--- config.mk ---
export PLATFORM = ihp-sg13g2
export DESIGN_NAME = timer_seq
export DESIGN_NICKNAME = d
export VERILOG_FILES = /design/src/rtl/timer_seq.sv
export SDC_FILE = /design/constraint.sdc
export NUM_CORES = 1
export LEC_CHECK = 0
export ABC_AREA = 1
export BUFFER_PORTS_ARGS = -buffer_cell sg13g2_buf_2
export CAP_MARGIN = 5
export CORE_MARGIN = 20
export CORE_UTILIZATION = 44
export DETAILED_ROUTE_END_ITERATION = 8
export HOLD_SLACK_MARGIN = 0.1
export PLACE_DENSITY = 0.69
export SYNTH_ARGS = -nofsm -noshare
export SYNTH_HDL_FRONTEND = slang
export SYNTH_SLANG_ARGS = --single-unit
export TNS_END_PERCENT = 20
--- constraint.sdc ---
create_clock -name cpu_clk -period 1.8 [get_ports cpu_clk]
set_clock_uncertainty 0.1 [all_clocks]
set_input_delay 0.18 -clock cpu_clk [delete_from_list [all_inputs] [get_ports cpu_clk]]
set_output_delay 0.18 -clock cpu_clk [all_outputs]
set_load 0.1 [all_outputs]
--- src/rtl/timer_seq.sv ---
// timer_seq: command sequencer and bus arbiter for the PICO16a interval timer.
//
// Expands one-cycle host commands (START/STOP/SNAPSHOT/ACK) into the register
// write sequences the timer expects. It shares the timer bus port between the
// CPU and its own sequencer. It can also acknowledge timer interrupts on its
// own and count them as ticks.
//
// Ports:
//   cpu_clk, rst           clock; asynchronous active-low reset
//   cmd_valid/cmd_ready    command handshake; cmd_op selects the operation,
//                          and cmd_value is the START reload value
//   done                   one-cycle pulse when a host command finishes
//   rd_data                last SNAPSHOT result, held until the next one
//   auto_ack, irq          self-acknowledge enable; masked interrupt to the CPU
//   tick, tick_count       pulse and wrapping count of self-acknowledged irqs
//   cpu_*                  CPU side of the timer bus; cpu_wait while busy
//   t_*                    timer slave port; t_int_req is the timer interrupt
`timescale 1ns/1ps

module timer_seq #(
  parameter int TICK_W = 16
) (
  input  logic              cpu_clk,
  input  logic              rst,
  input  logic              cmd_valid,
  input  logic [1:0]        cmd_op,
  input  logic [31:0]       cmd_value,
  output logic              cmd_ready,
  output logic              done,
  output logic [31:0]       rd_data,
  input  logic              auto_ack,
  output logic              irq,
  output logic              tick,
  output logic [TICK_W-1:0] tick_count,
  input  logic              cpu_cs,
  input  logic              cpu_we,
  input  logic [2:0]        cpu_adrs,
  input  logic [15:0]       cpu_wdata,
  output logic [15:0]       cpu_rdata,
  output logic              cpu_wait,
  output logic              t_cs,
  output logic              t_we,
  output logic [2:0]        t_adrs,
  output logic [15:0]       t_wdata,
  input  logic [15:0]       t_rdata,
  input  logic              t_int_req
);

  typedef enum logic [2:0] {
    S_IDLE,
    S_SEQ,
    S_RDH,
    S_RDL,
    S_DONE
  } state_t;

  typedef enum logic [1:0] {
    OP_START = 2'b00,
    OP_STOP  = 2'b01,
    OP_SNAP  = 2'b10,
    OP_ACK   = 2'b11
  } op_t;

  // Timer register map and control-word bits {read, init_load, init_we, run}.
  localparam logic [2:0]  A_HI   = 3'd0;
  localparam logic [2:0]  A_LO   = 3'd1;
  localparam logic [2:0]  A_CTRL = 3'd2;
  localparam logic [2:0]  A_ACK  = 3'd4;
  localparam logic [15:0] CTRL_RUN       = 16'h0001;
  localparam logic [15:0] CTRL_INIT_WE   = 16'h0002;
  localparam logic [15:0] CTRL_INIT_LOAD = 16'h0004;
  localparam logic [15:0] CTRL_READ      = 16'h0008;

  state_t              state_q, state_d;
  logic [2:0]          step_q, step_d;
  op_t                 op_q, op_d;
  logic                auto_q, auto_d;          // current sequence is a self-ack
  logic [31:0]         value_q, value_d;
  logic                run_shadow_q, run_shadow_d;
  logic [15:0]         hi_q, hi_d;
  logic [31:0]         rd_data_q, rd_data_d;
  logic [TICK_W-1:0]   tick_count_q, tick_count_d;

  logic                auto_pend;
  logic                seq_wr;
  logic                seq_last;
  logic [2:0]          seq_adrs;
  logic [15:0]         seq_data;
  logic [15:0]         shadow_word;

  assign auto_pend   = auto_ack & t_int_req;
  assign shadow_word = {15'd0, run_shadow_q};
  assign irq         = t_int_req & ~auto_ack;
  assign cpu_rdata   = t_rdata;
  assign tick_count  = tick_count_q;

  // Step table for the write sequences. Steps with seq_wr=0 are idle bus
  // cycles. seq_last marks the final step of the write phase.
  // NOTE: every combinational output gets a default before the case, so no
  // path leaves a value unassigned and no latch is inferred.
  always_comb begin
    seq_wr   = 1'b0;
    seq_last = 1'b0;
    seq_adrs = A_CTRL;
    seq_data = 16'h0000;
    case (op_q)
      OP_START: begin
        case (step_q)
          3'd0: begin seq_wr = 1'b1; seq_data = CTRL_INIT_WE; end
          3'd1: begin seq_wr = 1'b1; seq_adrs = A_HI; seq_data = value_q[31:16]; end
          3'd2: begin seq_wr = 1'b1; seq_adrs = A_LO; seq_data = value_q[15:0]; end
          3'd3: begin seq_wr = 1'b1; seq_data = CTRL_INIT_LOAD; end
          3'd4, 3'd5: ;  // two idle cycles let the timer finish the load
          3'd6: begin seq_wr = 1'b1; seq_data = CTRL_RUN; seq_last = 1'b1; end
          default: seq_last = 1'b1;
        endcase
      end
      OP_STOP: begin
        seq_wr   = 1'b1;
        seq_last = 1'b1;
      end
      OP_ACK: begin
        seq_wr   = 1'b1;
        seq_adrs = A_ACK;
        seq_last = 1'b1;
      end
      OP_SNAP: begin
        case (step_q)
          3'd0: begin seq_wr = 1'b1; seq_data = CTRL_READ | shadow_word; end
          3'd1: ;
          3'd2: begin seq_wr = 1'b1; seq_data = shadow_word; seq_last = 1'b1; end
          default: seq_last = 1'b1;
        endcase
      end
      default: seq_last = 1'b1;
    endcase
  end

  always_comb begin
    state_d      = state_q;
    step_d       = step_q;
    op_d         = op_q;
    auto_d       = auto_q;
    value_d      = value_q;
    run_shadow_d = run_shadow_q;
    hi_d         = hi_q;
    rd_data_d    = rd_data_q;
    tick_count_d = tick_count_q;
    cmd_ready    = 1'b0;
    done         = 1'b0;
    tick         = 1'b0;
    cpu_wait     = 1'b1;
    t_cs         = 1'b0;
    t_we         = 1'b0;
    t_adrs       = 3'd0;
    t_wdata      = 16'h0000;
    rd_data      = rd_data_q;

    case (state_q)
      S_IDLE: begin
        cpu_wait  = 1'b0;
        t_cs      = cpu_cs;
        t_we      = cpu_we;
        t_adrs    = cpu_adrs;
        t_wdata   = cpu_wdata;
        cmd_ready = ~auto_pend;
        if (cpu_cs && cpu_we && cpu_adrs == A_CTRL) begin
          run_shadow_d = cpu_wdata[0];
        end
        // A pending self-ack wins over a host command in the same cycle.
        if (auto_pend) begin
          state_d = S_SEQ;
          step_d  = 3'd0;
          op_d    = OP_ACK;
          auto_d  = 1'b1;
        end else if (cmd_valid) begin
          state_d = S_SEQ;
          step_d  = 3'd0;
          op_d    = op_t'(cmd_op);
          auto_d  = 1'b0;
          value_d = cmd_value;
          if (op_t'(cmd_op) == OP_START) run_shadow_d = 1'b1;
          if (op_t'(cmd_op) == OP_STOP)  run_shadow_d = 1'b0;
        end
      end
      S_SEQ: begin
        t_cs    = seq_wr;
        t_we    = seq_wr;
        t_adrs  = seq_adrs;
        t_wdata = seq_data;
        if (seq_last) begin
          state_d = (op_q == OP_SNAP) ? S_RDH : S_DONE;
        end else begin
          step_d = step_q + 3'd1;
        end
      end
      S_RDH: begin
        t_cs    = 1'b1;
        t_adrs  = A_HI;
        state_d = S_RDL;
      end
      S_RDL: begin
        // t_rdata lags the address by one cycle, so it now holds the high half.
        t_cs    = 1'b1;
        t_adrs  = A_LO;
        hi_d    = t_rdata;
        state_d = S_DONE;
      end
      S_DONE: begin
        done = ~auto_q;
        tick = auto_q;
        if (auto_q) begin
          tick_count_d = tick_count_q + TICK_W'(1);
        end else if (op_q == OP_SNAP) begin
          // The low half arrives this cycle; present it together with done.
          rd_data   = {hi_q, t_rdata};
          rd_data_d = {hi_q, t_rdata};
        end
        state_d = S_IDLE;
      end
      default: state_d = S_IDLE;
    endcase
  end

  // NOTE: state registers use non-blocking assignments so every flop samples
  // the pre-edge values, independent of statement order.
  always_ff @(posedge cpu_clk or negedge rst) begin
    if (!rst) begin
      state_q      <= S_IDLE;
      step_q       <= 3'd0;
      op_q         <= OP_START;
      auto_q       <= 1'b0;
      value_q      <= 32'h0;
      run_shadow_q <= 1'b0;
      hi_q         <= 16'h0;
      rd_data_q    <= 32'h0;
      tick_count_q <= '0;
    end else begin
      state_q      <= state_d;
      step_q       <= step_d;
      op_q         <= op_d;
      auto_q       <= auto_d;
      value_q      <= value_d;
      run_shadow_q <= run_shadow_d;
      hi_q         <= hi_d;
      rd_data_q    <= rd_data_d;
      tick_count_q <= tick_count_d;
    end
  end

endmodule

--- ihp-sg13g2_excerpts/config.mk ---
# From ihp-sg13g2/config.mk (excerpt)
# The design's config.mk overrides what is set with ?=.
export DONT_USE_CELLS += \
sg13g2_lgcp_1 \
sg13g2_sighold \
sg13g2_slgcp_1 \
sg13g2_dfrbp_2
export IO_PLACER_V ?= Metal2
export IO_PLACER_H ?= Metal3
export MIN_ROUTING_LAYER    ?= Metal2
export MAX_ROUTING_LAYER    ?= Metal5
--- ihp-sg13g2_excerpts/tech.lef ---
# From ihp-sg13g2/lef/sg13g2_tech.lef (excerpt)
LAYER Metal1
  TYPE ROUTING ;
  DIRECTION HORIZONTAL ;
  PITCH 0.42 ;
  WIDTH 0.16 ;
END Metal1
LAYER Metal2
  TYPE ROUTING ;
  DIRECTION VERTICAL ;
  PITCH 0.48 ;
  WIDTH 0.20 ;
END Metal2
LAYER Metal3
  TYPE ROUTING ;
  DIRECTION HORIZONTAL ;
  PITCH 0.42 ;
  WIDTH 0.20 ;
END Metal3
LAYER Metal4
  TYPE ROUTING ;
  DIRECTION VERTICAL ;
  PITCH 0.48 ;
  WIDTH 0.20 ;
END Metal4
LAYER Metal5
  TYPE ROUTING ;
  DIRECTION HORIZONTAL ;
  PITCH 0.42 ;
  WIDTH 0.20 ;
END Metal5
# From ihp-sg13g2/lef/sg13g2_stdcell.lef (excerpt)
SITE CoreSite
  CLASS CORE ;
  SIZE 0.48 BY 3.78 ;
END CoreSite
--- ihp-sg13g2_excerpts/setRC.tcl ---
# From ihp-sg13g2/setRC.tcl (excerpt)
# Resistance in kohm and capacitance in pF, per um of wire. Final timing uses extracted values instead.
set_layer_rc -layer Metal2 -resistance 2.53519E-03 -capacitance 1.69121E-04
set_layer_rc -layer Metal3 -resistance 1.54329E-03 -capacitance 1.82832E-04
set_layer_rc -layer Metal4 -resistance 6.31424E-04 -capacitance 1.66454E-04
set_layer_rc -layer Metal5 -resistance 6.84051E-04 -capacitance 8.57431E-05
set_wire_rc -signal -resistance 2.07259E-03 -capacitance 1.73072E-04
set_wire_rc -clock -resistance 2.48603E-03 -capacitance 1.44812E-04
--- ihp-sg13g2_excerpts/cells.lib ---
/* Parts of the Liberty data used for synthesis and timing (excerpt, values as in the source). It
   holds, for a selection of cell families, the type with the most total area after synthesis of run
   1. It also covers part of the worst setup path after layout of run 1. Delay tables are given for
   some arcs of that path. Everything else is left out. */
/* ihp-sg13g2/lib/sg13g2_stdcell_typ_1p20V_25C.lib */
library (sg13g2_stdcell_typ_1p20V_25C) {
  delay_model : table_lookup;
  capacitive_load_unit (1,pf);
  leakage_power_unit : "1pW";
  time_unit : "1ns";
  voltage_unit : "1V";
  nom_temperature : 25;
  nom_voltage : 1.2;
  operating_conditions (sg13g2_stdcell_typ_1p20V_25C) {
    process : 1;
    temperature : 25;
    voltage : 1.2;
  }
  lu_table_template (TIMING_DELAY_7x7ds1) {
    variable_1 : input_net_transition;
    variable_2 : total_output_net_capacitance;
  }
  cell (sg13g2_buf_8) {
    area : 23.5872;
    pin (X) {
      direction : "output";
      function : "A";
      timing () {
        related_pin : "A";
        timing_sense : positive_unate;
        timing_type : combinational;
        cell_rise (TIMING_DELAY_7x7ds1) {
          index_1 ("0.0186, 0.0966, 0.174, 0.3294, 0.6408, 1.263, 2.5074");
          index_2 ("0.001, 0.1872, 0.312, 0.5184, 0.864, 1.44, 2.4");
          values ( \
            "0.0558704, 0.128711, 0.172578, 0.244419, 0.365035, 0.565099, 0.898737", \
            "0.0936785, 0.167695, 0.211413, 0.283443, 0.403843, 0.604508, 0.938082", \
            "0.118276, 0.194256, 0.23788, 0.309986, 0.430223, 0.630608, 0.964049", \
            "0.153844, 0.234287, 0.277558, 0.348997, 0.468887, 0.668695, 1.00243", \
            "0.202884, 0.292883, 0.335451, 0.406911, 0.526009, 0.725633, 1.05896", \
            "0.269509, 0.377137, 0.419155, 0.489546, 0.608051, 0.806617, 1.13888", \
            "0.359444, 0.487487, 0.536873, 0.606497, 0.725066, 0.923544, 1.25452" \
          );
        }
      }
    }
    pin (A) {
      direction : "input";
      capacitance : 0.00856578;
    }
  }
  cell (sg13g2_dfrbpq_1) {
    area : 48.9888;
    cell_leakage_power : 510.516;
    pin (Q) {
      direction : "output";
      function : "IQ";
    }
    pin (CLK) {
      direction : "input";
      capacitance : 0.00276968;
    }
    pin (D) {
      direction : "input";
      capacitance : 0.00141962;
    }
    pin (RESET_B) {
      direction : "input";
      capacitance : 0.00508666;
    }
    ff (IQ,IQN) {
      clear : "RESET_B'";
      clocked_on : "CLK";
      next_state : "D";
    }
  }
  cell (sg13g2_inv_2) {
    area : 7.2576;
    pin (Y) {
      direction : "output";
      function : "!(A)";
      timing () {
        related_pin : "A";
        timing_sense : negative_unate;
        timing_type : combinational;
        cell_fall (TIMING_DELAY_7x7ds1) {
          index_1 ("0.0186, 0.0966, 0.174, 0.3294, 0.6408, 1.263, 2.5074");
          index_2 ("0.001, 0.0468, 0.078, 0.1296, 0.216, 0.36, 0.6");
          values ( \
            "0.0173028, 0.0716669, 0.106156, 0.163123, 0.258475, 0.417396, 0.68226", \
            "0.0342181, 0.117249, 0.15504, 0.213225, 0.308645, 0.46743, 0.732307", \
            "0.0429622, 0.15119, 0.195612, 0.259395, 0.357625, 0.516723, 0.781222", \
            "0.0539328, 0.201876, 0.259013, 0.336465, 0.4471, 0.613105, 0.878538", \
            "0.0687964, 0.27678, 0.354385, 0.456963, 0.594909, 0.787725, 1.07158", \
            "0.0883517, 0.380479, 0.491683, 0.632519, 0.819937, 1.06572, 1.40555", \
            "0.113438, 0.515765, 0.676644, 0.88139, 1.14059, 1.48104, 1.92428" \
          );
        }
      }
    }
    pin (A) {
      direction : "input";
      capacitance : 0.00567488;
    }
  }
  cell (sg13g2_mux2_1) {
    area : 18.144;
    cell_leakage_power : 246.339;
    pin (X) {
      direction : "output";
      function : "(!S*A0)+(S*A1)";
    }
    pin (A0) {
      direction : "input";
      capacitance : 0.00278055;
    }
    pin (A1) {
      direction : "input";
      capacitance : 0.00288461;
    }
    pin (S) {
      direction : "input";
      capacitance : 0.00505031;
    }
  }
  cell (sg13g2_o21ai_1) {
    area : 9.072;
    cell_leakage_power : 126.64;
    pin (Y) {
      direction : "output";
      function : "!((A1+A2)*B1)";
    }
    pin (A1) {
      direction : "input";
      capacitance : 0.00337155;
    }
    pin (A2) {
      direction : "input";
      capacitance : 0.0033406;
    }
    pin (B1) {
      direction : "input";
      capacitance : 0.00320963;
    }
  }
}
After elaboration in Yosys (flattened, before gate mapping)
Cells that the tools add are included.

operators by class
  add/subtract/negate cells = 2
  equal/unequal tests = 18
  muxes and demuxes = 40
  bitwise gates (word level) = 5
  reduce and logical (&&, ||, !) cells = 19

operators by type and width
  kind                                                 number
  two-way mux 32 bit                                   3
  one-hot mux 16 bit (5 select lines)                  1
  one-hot mux 16 bit (2 select lines)                  2
  two-way mux 3 bit                                    7
  adder 16 x 1 -> 16 bit, second input constant        1
  equality test 3 x 2 -> 1 bit, second input constant  5
  two-way mux 1 bit                                    15
  equality test 3 bit, second input constant           4
  one-hot mux 3 bit (2 select lines)                   2
  one-hot mux 3 bit (4 select lines)                   1
  one-hot mux 1 bit (3 select lines)                   3
  one-hot mux 3 bit (3 select lines)                   1
  one-hot mux 4 bit (2 select lines)                   1
  OR reduction 2 bit                                   4
  equality test 3 x 1 -> 1 bit, second input constant  2
  logical NOT 3 bit                                    2
  AND reduction 2 bit                                  3
  AND reduction 3 bit                                  2
  OR reduction 6 bit                                   1
  OR reduction 5 bit                                   1
  equality test 2 x 1 -> 1 bit, second input constant  2
  equality test 2 bit, second input constant           2
  logical NOT 2 bit                                    2
  two-way mux 2 bit                                    2
  9 further kinds                                      15

word-level totals
  register bits = 106
  bits of input ports = 76
  output and inout bits = 90
  logic and storage cells = 93

Depth between registers and ports, before layout
Gate-level depths: netlist of run 1.

  depth in word-level cells = 7
  mapped depth = 10
  gate-level depth less buffers = 9

Worst setup path after synthesis of run 1
OpenSTA, ideal clock, no wires.

  path type = register -> register
  start point = register state_q[1]
  end point = register rd_data_q[10]
  setup time = 0.356 ns
  data arrival time = 2.338 ns
  required time = 1.344 ns
  setup slack = -0.994 ns
  cell stages (with the launch flop) = 8
  buffers on the path = 3
  cells stage by stage = dfrbpq_1 -> buf_4 -> nor3_2 -> nor2b_1 -> nand2_1 -> buf_2 -> buf_1 -> o21ai_1

between the ends
  cells in the longest elaborated chain, start to end = 2

ends and longest elaborated chain
  element                   line  RTL
  start: declaration        74    state_t state_q, state_d;
  start signal: assignment  239   state_q <= state_d;
  equality test 3 bit       -
  two-way mux 32 bit        -
  via rd_data[10]           30    output logic [31:0] rd_data,
  end signal: assignment    246   rd_data_q <= rd_data_d;
  end: declaration          81    logic [31:0] rd_data_q, rd_data_d;

The timed path passes the listed nets, and every way through them passes these cells.
A chain may end at the register's enable or synchronous reset.

Worst setup path in the final report of run 1
  start point = register state_q[2]
  end point = output rd_data[6]

between the ends
  cells in the longest elaborated chain, start to end = 2

ends and longest elaborated chain
  element              line  RTL
  equality test 3 bit  159   case (state_q)
  two-way mux 32 bit   -
  end: declaration     30

Every way passes these cells.

The excerpt's cells in the synthesized netlist of run 1
instances and area
  cell                           number  area (µm²)
  dfrbpq_1                       106     5192.8
  mux2_1                         35      635.0
  o21ai_1                        63      571.5
  inv_2                          3       21.8
  types not in the excerpt (23)  273     2245.6
  all cells                      480     8666.8

Cell delays on the worst setup path of the routed design of run 1
Loads are pin plus wire capacitance. Wire resistance can move a delay away from a plain table lookup.

start of the path
  path type = register -> output
  clock arrival at the launching flip-flop = 0.2871 ns

arc by arc
  cell      pins    edges       input wire delay (ns)  input transition (ns)  fanout  load (pF)  cell delay (ns)
  dfrbpq_2  CLK->Q  rise->rise  0.0000                 0.0294                 4       0.0214     0.2045
  inv_2     A->Y    rise->fall  0.0002                 0.0554                 2       0.0110     0.0401
  nor3_2    A->Y    fall->rise  0.0001                 0.0282                 2       0.0067     0.0985
  nor2b_2   B_N->Y  rise->rise  0.0000                 0.0898                 2       0.0111     0.1431
  nand2_2   B->Y    rise->fall  0.0001                 0.0690                 1       0.0090     0.0677
  buf_8     A->X    fall->fall  0.0000                 0.0573                 8       0.0492     0.0977
  buf_1     A->X    fall->fall  0.0022                 0.0341                 1       0.0046     0.0680
  buf_2     A->X    fall->fall  0.0000                 0.0244                 4       0.0197     0.0888
  o21ai_1   A1->Y   fall->rise  0.0002                 0.0420                 2       0.0180     0.1954
  buf_8     A->X    rise->rise  0.0004                 0.2062                 1       0.1044     0.1670

end of the path
  data arrival time = 1.4633 ns
  required time = 1.5200 ns
  setup slack = 0.0567 ns

==> results.md, run 1 <==
- The worst setup path is captured at an output pin.
- For this floorplan the total number of well-tap instances is 0.
- The number of max-fanout violations in the final report is 1.
- The via count of the first global-routing pass is 4476.
- The flow ran to the end, but the final reports show violations.
- The detail-routed via count per cell is 5.678.
- Once detail routing completed, the nets flagged for antenna violations numbered 0.
- For the worst setup path, the data arrival time is 1.46 ns.
- In the synthesized netlist the dominant register cell turns out to be sg13g2_dfrbpq_1.
- The worst hold path belongs to the class input port to flop.
- The clock tree buffer depth is 2.
- Setup repair after global routing could not meet its margin everywhere.
- The required time at the endpoint of the critical path is 1.52 ns.
- The critical path goes through inv_2 > nor3_2 > nor2b_2 > nand2_2 > buf_8 > buf_1 > buf_2 > o21ai_1 > buf_8.
- The first-pass iteration count of the detailed router is 4.
- The final weighted congestion in routability-driven placement is 0.6229.
- Synthesis instantiated 27 different standard cells from the library.
- The number of nets handed over by synthesis was 556.
- The H-tree generated during clock tree synthesis spans 4 levels.
- After clock tree synthesis, the clock-pin slew on the worst setup and hold paths is 0.03 ns.
- The total area of multi-input combinational cells is 0.002883 sq mm.
- The final route contains 4287 vias.
- The row count is 36.
- The number of antenna diodes in the final layout is 0.
- The cell at the root of the clock tree is sg13g2_buf_8.
- The final count of hold timing violations is 0.
- After synthesis the cells add up to 0.008667 sq mm.
- In the final layout, the share of cells above drive strength 1 is 0.2874.
- The CTS sink count is 106.
- After the first detailed-routing iteration, the DRC count stood at 188.
- The total of warnings raised by yosys is 1.
- Dividing the detail-routed wire length by the instance count gives 28.31 um.
- Global routing finished with a remaining overflow of 0.
- The largest net degree at the start of global routing is 17.
- The wire length of the first global-routing pass is 31890 um.
- The starting density of the core is 0.4544.
- The max-slew violation count is 0.
- 166 I/O pins were placed.
- The die boundary height is 180.4 um.
- Power comes to 11.92 mW.
- From left edge to right edge, the die measures 180.4 um.
- Summing all flip-flop and latch instances after layout gives 0.005196 sq mm.
- The critical path is of the flop to output pin type.
- The largest fanout on the critical path is 8.
- After routing the design area is 0.01260 sq mm.
- Setup violations remaining at the end of the flow were counted as 0.
- The share of the clock period used by the worst path is 0.9685.
- For this run, the total global-route usage over all layers was measured as 0.08574.
- Port buffering added 165 buffers.
- The number of antenna violations at the first check in global routing was 0.
- The DRC violations left is 0.
- The core region area is 0.01907 sq mm.
- The checks that failed: fanout limit.
- Synthesis inferred 106 register bits.
- The top cell type's share of synthesized area is 0.5992.
- The slew at the pin closest to its max-slew limit is 0.2419 ns.
- The critical path's top delay family is buffers and inverters.
- The TritonCTS clock tree is done.
- The worst IR drop on VDD is 10510 uV.
- The worst path in the final design needs a cycle of 1.743 ns, including I/O delays and setup.
- The most numerous cell type found on the critical path is sg13g2_buf_8.
- Of the synthesized area, sequential elements account for 0.5992.
- The synthesized design spends more area on one cell type than any other, namely sg13g2_dfrbpq_1.
- The floorplan step defined a die boundary enclosing 0.03253 sq mm.
- Synthesis produced 480 cells.
- The analysis attributes to cell leakage a power of 532.9 nW.
- The buffering stage count on the worst path with inverters included is 5.
- By area the synthesized netlist is led by sg13g2_dfrbpq_1, sg13g2_mux2_1, sg13g2_o21ai_1.
- On the worst path, the slowest cell contributes a delay of 0.20 ns.
- After detailed placement, the total cell area comes to 0.01041 sq mm.
- From synthesis to final layout, the design area changed by 45.36%.
- The final wirelength is 21380 um.
- The top achievable clock speed is 573.6 MHz.
- For this design, the slowest cell found on the critical path is sg13g2_dfrbpq_2.
- The minimum setup slack in the final design is 0.05674 ns.
- Counting the fill cells in the layout gives 846.
- The synthesized area per cell is 18.06 sq um.
- The wire-length estimate of the detail-placed layout is 15360 um.
- Max-cap violations in this run came to 0.
- STA classifies the critical path startpoint as a flop.
- The worst slack at placement is 0.2386 ns.
- The clock buffer count from CTS is 17.
- After the last flow step, the layout net total stands at 818.
- Headroom to the max-slew limit came out at 0.9035.
- Dividing total power by cell area gives a power density of 946.2 mW/mm^2.
- The later pin in the worst-skew pair is clocked with a latency of 0.29 ns.
[final cells by class]
| cell class | instances | share of cell area |
|---|---|---|
| sequential | 106 | 0.4124 |
| timing repair buffer | 278 | 0.2645 |
| multi-input combinational | 278 | 0.2288 |
| clock buffer | 26 | 0.06466 |
| inverter | 61 | 0.02693 |
| clock inverter | 6 | 0.002592 |
[cell usage in the layout (no fill, tap or decap), types with 16 or more instances in the layout]
cell                  Yosys  layout
sg13g2_nor2_1            25      22
sg13g2_inv_1             58      63
sg13g2_buf_16             0      17
sg13g2_nand2_1           65      62
sg13g2_a22oi_1           16      16
sg13g2_o21ai_1           63      63
sg13g2_buf_1             28      56
sg13g2_mux2_1            35      35
sg13g2_dfrbpq_1         106     104
sg13g2_buf_2              2     127
sg13g2_buf_4              5      26
sg13g2_dlygate4sd3_1      0      55
sg13g2_a21oi_1           18      18
sg13g2_buf_8              0      23
[power breakdown]
| group | switching (mW) | internal [mW] | total, mW |
|---|---|---|---|
| Sequential | 0.318 | 4.49 | 4.81 |
| Clock | 0.699 | 1.39 | 2.09 |
| Combinational | 3.48 | 1.54 | 5.02 |
[stage by stage]
step	TNS [ns]	std cells	hold WS (ns)	util
after floorplan	-13.82	480	0.1610	-
after global placement	0	660	0.1738	0.5459
after detailed placement	0	660	0.1836	0.5459
after CTS	0	750	0.1234	0.6438
after global routing	-0.2846	755	0.1500	0.6606
final	0	755	0.1372	0.6606
[Yosys cell counts, types with 9 or more instances]
library cell and n:
sg13g2_a21oi_1 18, sg13g2_a22oi_1 16, sg13g2_buf_1 28, sg13g2_dfrbpq_1 106, sg13g2_inv_1 58, sg13g2_mux2_1 35, sg13g2_nand2_1 65, sg13g2_nand3_1 10
sg13g2_nor2_1 25, sg13g2_nor2b_1 9, sg13g2_o21ai_1 63, sg13g2_xnor2_1 10
[worst reg2reg max path: cells and delay by family (launching register included)]
family | cells | stage delay [ns]
flops | 1 | 0.23
xor+xnor | 1 | 0.11
simple gates | 7 | 0.97
[logic make-up (layout without fill, tap and decap cells)]
family / after synthesis / count (layout) / synth area share
buf+inv: 96 / 371 / 0.07285
compound gates: 102 / 102 / 0.1126
mux: 35 / 35 / 0.07327
xor+xnor: 13 / 13 / 0.02177
flops: 106 / 106 / 0.5992
simple gates: 128 / 128 / 0.1204
[state kept, by name, summed over array words and instances (netlist names)]
name          count
op_q              2
hi_q             16
tick_count       16
auto_q            1
step_q            3
rd_data_q        32
run_shadow_q      1
value_q          32
state_q           3
[worst paths after layout]
kind                       cells after the start  slack (ns)             end           start
setup / recovery                               9        0.06      rd_data[6]      state_q[2]
min in group asynchronous                      2        0.41   rd_data_q[13]             rst
hold reg to reg                                1        0.19  tick_count[15]  tick_count[15]
setup reg to reg                               8        0.26  tick_count[15]   tick_count[1]
hold / removal                                 6        0.14    run_shadow_q     cpu_adrs[2]
max in group asynchronous                      4        0.65      value_q[5]             rst
[routing by layer]
layer | global-route usage | vias up | wire length (um) | part of all wire
Metal1 | - | 2196 | - | -
Metal2 | 0.2158 | 2007 | 11310 | 0.53
Metal3 | 0.1345 | 84 | 9539 | 0.45
Metal4 | 0.002332 | 0 | 523 | 0.024
Metal5 | 0 | - | 0 | 0
[what timing repair did]
| action | CTS | global route |
|---|---|---|
| setup buffers | 3 | 5 |
| gates resized for setup | 15 | 48 |
| setup endpoints to repair | 37 | 41 |
| hold endpoints to repair | 71 | 0 |
| hold buffers | 55 | 0 |
| pin swaps | 1 | 6 |
Note: power is estimated with default switching activity, not from simulation.
==> run 2: changes to the inputs <==
Settings changed: CORE_ASPECT_RATIO set to 1.1, CTS_CLUSTER_SIZE set to 4, SETUP_SLACK_MARGIN set to 0.5.
==> run 2 against run 1 <==
Critical path depth is 1 lower; highest routed layer unchanged; core utilization is 4.8 points higher; largest cell class unchanged; clock-buffer cell count stayed put; final area is 7.8% higher; clock power hardly changed; maximum frequency is 3.7% higher; routed wire length is 7.5% higher; sequential cell count stayed put; the run still ends with fanout limit unresolved; non-clock buffer count is 38 higher; sequential share of layout area is 2.9 points lower.
==> results.md, run 2 (synthesis gave the netlist of run 1 again) <==
- The flow ran to the end, but the final reports show violations.
- The checks that failed: fanout limit.
- The startpoint of the worst setup timing path is state_q[2].
- Global routing finished with a remaining overflow of 0.
- The worst min-delay path category is input port to flop.
- The minimum clock period is 1.681 ns.
- Summing all placed instances gives a cell area of 0.01069 sq mm.
- Timing analysis after detailed placement gives a worst setup slack of 0.2206 ns.
- The total number of vias is 4454.
- Relative to the synthesized area, the layout overhead comes to 56.77%.
- The antenna diode count is 0.
- The routed wirelength normalized by instance count is 28.98 um.
- In the routed layout, each cell is associated on average with a via count of 5.617.
- The detailed placer's ending HPWL is 15720 um.
- The origin of the critical flop-to-flop path is state_q[2].
- The required time at the endpoint of the critical path is 1.52 ns.
- In this run the count of I/O pins placed on the die edge is 166.
- CTS built an H-tree with a depth of 4.
- STA puts the critical path data arrival time at 1.40 ns.
- The hold slack is 0.1136 ns.
- Counting tap cells, the placed design contains a total of 657 instances.
- The worst pin sits at a relative slew slack of 0.8835.
- The number of clock buffers added by TritonCTS is 17.
- The number of maximum-capacitance constraint violations is 0.
- In this run the remaining antenna-violating nets after routing total 0.
- The number of port buffers is 165.
- Clock-pin slew was measured on the worst setup and hold paths at 0.03 ns.
- The DRC violation total after the first TritonRoute iteration is 310.
- The largest fanout on the critical path is 6.
- Setup repair after global routing could not meet its margin everywhere.
- The top achievable clock speed is 594.9 MHz.
- The tap cell instance count is 0.
- The commonest non-fill, non-tap cell in the layout is sg13g2_buf_2.
- At the end of the flow, the number of nets in the layout was 856.
- The number of max-fanout violations in the final report was 1.
- The critical path class is flop to output pin.
- The final wirelength is 22980 um.
- Measured in cells, the most critical reg-to-reg path has a length of 15.
- The width of the chip is 173.8 um.
- The final weighted congestion in routability-driven placement is 0.6139.
- The number of antenna violations at the first check in global routing was 0.
- Dividing total power by cell area gives a power density of 944.5 mW/mm^2.
- The final count of hold timing violations is 0.
- The slack of the worst reg-to-reg path is 0.15 ns.
- Clock latency on the worst-skew pair, taken at its later pin, is 0.29 ns.
- The core region area is 0.01917 sq mm.
- The largest registers in the layout are rd_data_q (32), value_q (32).
- The first global-routing pass estimated 33820 um of wire.
- The cell area after layout is 0.01359 sq mm.
- The first detailed-routing pass ran for 4 iterations.
- The minimum setup slack in the final design is 0.1190 ns.
- The share of final-layout standard cells stronger than drive strength 1 is 0.3329.
- In the finished design, the share of the clock period the worst path needs comes to 0.9339.
- The global-route usage over all layers is 0.09226.
- Entering global routing, the biggest net connects 17 pins.
- The via count of the first global-routing pass was 4555.
- The worst IR drop on VDD is 6634 uV.
- TritonCTS built the clock tree.
- The analysis attributes to cell leakage a power of 504.8 nW.
- The tree built by TritonCTS fans out to 106 sinks.
- The row count is 38.
- The die boundary height is 187.2 um.
- The library cells used most frequently in the layout, excluding fill and tap cells, are sg13g2_buf_2, sg13g2_dfrbpq_1, sg13g2_buf_1, sg13g2_o21ai_1, sg13g2_nand2_1.
- In this run the worst setup path terminates at t_wdata[3].
- STA classifies the critical path endpoint as an output pin.
- The slew at the pin closest to its max-slew limit is 0.2921 ns.
- The endpoint of the lowest-slack register-to-register path is rd_data_q[8].
- The die covers 0.03254 sq mm.
- The max-slew violation count is 0.
- The total setup violations reported at the end of the flow is 0.
- The worst setup path is launched from a flop.
- The DRC violations left is 0.
- The starting density of the core is 0.4522.
- The count of cells in the finished layout, fillers not included, comes to 793.
- The clock tree buffer depth is 2.
- The cell at the root of the clock tree is sg13g2_buf_8.
run 2: layout make-up:
cell class / instances / area [sq um]
Inverter: 61 / 361.1
Clock buffer: 26 / 814.7
Clock inverter: 6 / 32.66
Sequential cell: 106 / 5207
Multi-Input combinational cell: 278 / 2919
Timing Repair Buffer: 316 / 4253
Fill cell: 779 / 5579
run 2: critical path, stage by stage (launching register included):
cell and delay (ns):
sg13g2_dfrbpq_2 0.19, sg13g2_buf_2 0.08, sg13g2_nor3_2 0.14, sg13g2_nand2_2 0.10
sg13g2_nor2_2 0.09, sg13g2_buf_8 0.10, sg13g2_inv_4 0.03, sg13g2_o21ai_1 0.19
sg13g2_buf_8 0.17
run 2: stage by stage:
stage / TNS, ns / utilization / total power, mW
5_1_grt: 0 / 0.7089 / 13.27
3_5_place_dp: 0 / 0.5577 / 9.687
4_1_cts: 0 / 0.6894 / 12.50
6_report: 0 / 0.7089 / 12.83
2_1_floorplan: -13.82 / - / 8.179
3_3_place_gp: 0 / 0.5577 / 9.623
run 2: worst min path at each step:
| stage | startpoint | end | slack [ns] | depth (start not counted) |
|---|---|---|---|---|
| after floorplan | cmd_op[1] | run_shadow_q | 0.16 | 1 |
| after global placement | tick_count[15] | tick_count[15] | 0.17 | 1 |
| after detailed placement | tick_count[15] | tick_count[15] | 0.17 | 1 |
| after CTS | t_rdata[12] | rd_data_q[12] | 0.11 | 4 |
| after global routing | cpu_wdata[0] | run_shadow_q | 0.12 | 5 |
| final | cpu_wdata[0] | run_shadow_q | 0.11 | 5 |
run 2: per-layer routing:
metal / routed length, um / global-route usage
Metal2: 12640 / 0.2438
Metal3: 9438 / 0.1350
Metal4: 902 / 0.003170
Metal5: 0 / 0
run 2: power breakdown:
part	switching (mW)	internal (mW)	total, mW
registers	0.330	4.50	4.83
logic	3.71	2.21	5.91
clock network	0.694	1.40	2.09
run 2: what timing repair did:
action	CTS	global route
pin swaps	17	16
hold endpoints to repair	69	0
setup buffers	28	23
hold buffers	53	0
endpoints found under the setup margin	114	117
gates resized for setup	102	36
==> run 3: changes to the inputs <==
Settings changed: CORE_UTILIZATION 44 to 52, PLACE_DENSITY 0.69 to 0.8.
==> run 3 against run 2 <==
The flow finishes with violations (fanout limit, setup timing); core utilization up 16 points; global-route usage up 2.5 points; die area down 12%; routed wire length up 32%; via count up 19%; setup slack worse by 0.17 ns; worst hold slack better by 0.087 ns; clock power down 38%; sequential cell count unchanged; sequential power up 1%; register-to-register slack worse by 0.13 ns; clock-buffer cell count down 9; largest cell class unchanged; largest power group unchanged.
==> results.md, run 3 (synthesis gave the netlist of run 1 again) <==
- After detailed routing, the average wire length per cell comes to 37.50 um.
- The total area of multi-input combinational cells is 0.003048 sq mm.
- The hold-critical path depth is 1.
- The number of nets in the final layout is 878.
- The total setup violations reported at the end of the flow is 3.
- The detailed router finished its first iteration with 473 violations.
- The number of maximum-capacitance constraint violations is 0.
- The total number of vias is 5298.
- Once layout is complete, the utilization of the core stands at 0.8719.
- The tap cell instance count is 0.
- The number of antenna violations at the first check in global routing was 0.
- The largest fanout on the critical path is 4.
- The min-delay analysis places its worst path in the category flop to flop.
- The critical path launch point type is a flop.
- The number of nets still failing antenna checks after routing is 0.
- In the final layout, flip-flops and latches occupy 0.005211 sq mm.
- The final count of hold timing violations was 0.
- The core region area is 0.01626 sq mm.
- The clock passes through at most 2 buffers.
- After detailed routing, the total wire length is 30230 um.
- For the worst setup path, the data required time is 1.52 ns.
- The slew at the pin closest to its max-slew limit is 0.2743 ns.
- The headroom to the max-slew limit is 0.8906.
- The number of max-fanout violations in the final report is 1.
- In this run the critical register-to-register path is captured at rd_data_q[7].
- The startpoint of the worst setup timing path is state_q[2].
- The largest net degree at the start of global routing is 17.
- The commonest non-fill, non-tap cell in the layout is sg13g2_buf_2.
- Of the available clock period, the critical path in the final layout requires 1.027.
- The register clock-pin slew on the reported worst setup and hold paths is 0.04 ns.
- The number of H-tree branching levels is 4.
- The checks that failed: fanout limit, setup timing.
- The startpoint identified for the worst hold timing path is tick_count[0].
- The cell area after layout is 0.01417 sq mm.
- The clock drives 106 sinks.
- The clock buffer count from CTS is 17.
- The detailed placer's ending HPWL is 15590 um.
- Of the cells placed in the final design, the portion with a size suffix greater than 1 is 0.3983.
- The hold slack is 0.2007 ns.
- For this design the static power due to leakage is 325.1 nW.
- The worst IR drop on VDD is 24470 uV.
- The later pin in the worst-skew pair is clocked with a latency of 0.34 ns.
- Summed over all layers, the global routing overflow is 0.
- The worst hold path terminates at tick_count[0].
- The first-pass iteration count of the detailed router is 5.
- The arrival time at the worst endpoint is 1.57 ns.
- In the final timing run, aggregate negative setup slack is -0.09380 ns.
- Compared with the post-synthesis result, the final layout area differs by 63.53%.
- The total of fill cells in the finished design is 403.
- Setup slack on the worst reg-to-reg path comes out at 0.02 ns.
- The number of port buffers is 165.
- The width of the chip is 163.1 um.
- The die boundary height is 175.4 um.
- The total die area is 0.02861 sq mm.
- The worst setup path is captured at an output pin.
- In the final layout, the registers with the most flip-flops are rd_data_q (32), value_q (32).
- The critical path class is flop to output pin.
- Timing would allow up to 540.8 MHz.
- In this run the critical register-to-register path is launched from op_q[1].
- The wire length of the first global-routing pass is 36630 um.
- The number of cell instances on the worst register-to-register path is 17.
- The minimum setup slack in the final design is -0.04916 ns.
- Setup repair after global routing could not meet its margin everywhere.
- The antenna diode count is 0.
- The via count of the first global-routing pass is 4718.
- The TritonCTS clock tree is done.
- The flow ran to the end, but the final reports show violations.
- Dividing total power by cell area gives a power density of 926.2 mW/mm^2.
- Across every metal layer, demand over resource in global routing totals 0.1173.
- In the routed design, unresolved DRC markers number 0.
- The placed instance area is 0.01059 sq mm.
- In the layout the commonest cells are sg13g2_buf_2, sg13g2_dfrbpq_1, sg13g2_buf_8, sg13g2_buf_1, sg13g2_o21ai_1.
- Row generation in the floorplan step produced 35 rows.
- The minimum clock period is 1.849 ns.
- At the end of routability-driven placement, the weighted congestion stood at 0.6244.
- The count of boundary I/O pins is 166.
- Using the TritonRoute via totals, the vias-per-cell ratio works out to 6.573.
- The starting density of the core is 0.5331.
- The max-slew violation count is 0.
- The cell at the root of the clock tree is sg13g2_buf_4.
## run 3: changes by cell type in the layout (fill, tap and decap cells not counted), sizes merged
| cell | change |
|---|---|
| dlygate4sd3 | +3 |
| buf | +10 |
## run 3: cell type report
class,instances,share of cell area
sequential,106,0.3676
clock inverter,6,0.002304
inverter,61,0.02611
timing repair buffer,338,0.3612
multi-input combinational,278,0.2151
clock buffer,17,0.02765
## run 3: worst max-delay path: stages (launching register included)
cell and delay, ns:
sg13g2_dfrbpq_2 0.20, sg13g2_buf_1 0.08, sg13g2_nor3_2 0.15, sg13g2_buf_1 0.12, sg13g2_buf_2 0.10, sg13g2_nand2_1 0.10, sg13g2_nor3_2 0.14, sg13g2_a221oi_1 0.07
sg13g2_o21ai_1 0.10, sg13g2_buf_8 0.16
## run 3: power by group
group,switching [mW],internal [mW],total (mW)
clock,0.614,0.682,1.30
combinational,4.10,2.83,6.93
sequential,0.409,4.49,4.90
total,5.12,8.01,13.1
## run 3: layer usage
| metal | routed length, um | part of all wire | GRT usage |
|---|---|---|---|
| Metal2 | 15460 | 0.51 | 0.3184 |
| Metal3 | 11460 | 0.38 | 0.1654 |
| Metal4 | 3288 | 0.11 | 0.002843 |
| Metal5 | 23 | 0.00076 | 0 |
## run 3: worst max-delay path by stage
stage / cells after the start / to / slack, ns
global placement: 7 / rd_data[20] / 0.26
global route: 10 / t_wdata[8] / -0.11
floorplan: 7 / rd_data_q[10] / -0.50
detailed placement: 8 / rd_data[9] / 0.21
CTS: 9 / rd_data[12] / 0.06
finish: 9 / t_wdata[3] / -0.05
## run 3: repair_timing
item                       in CTS  in global routing
setup endpoints to repair     124                130
gates resized for setup       108                156
hold buffers                   55                  1
setup buffers                  45                 22
pin swaps                      12                 52
hold endpoints to repair       68                  2
cloned                          0                  0
## run 3: per-stage QoR
stage / setup slack (ns) / power, mW / instances
2_1_floorplan: -0.4975 / 8.179 / 480
3_5_place_dp: 0.2133 / 9.555 / 660
6_report: -0.04916 / 13.13 / 806
5_1_grt: -0.1119 / 13.47 / 806
4_1_cts: 0.06348 / 11.60 / 783
3_3_place_gp: 0.2619 / 9.463 / 660
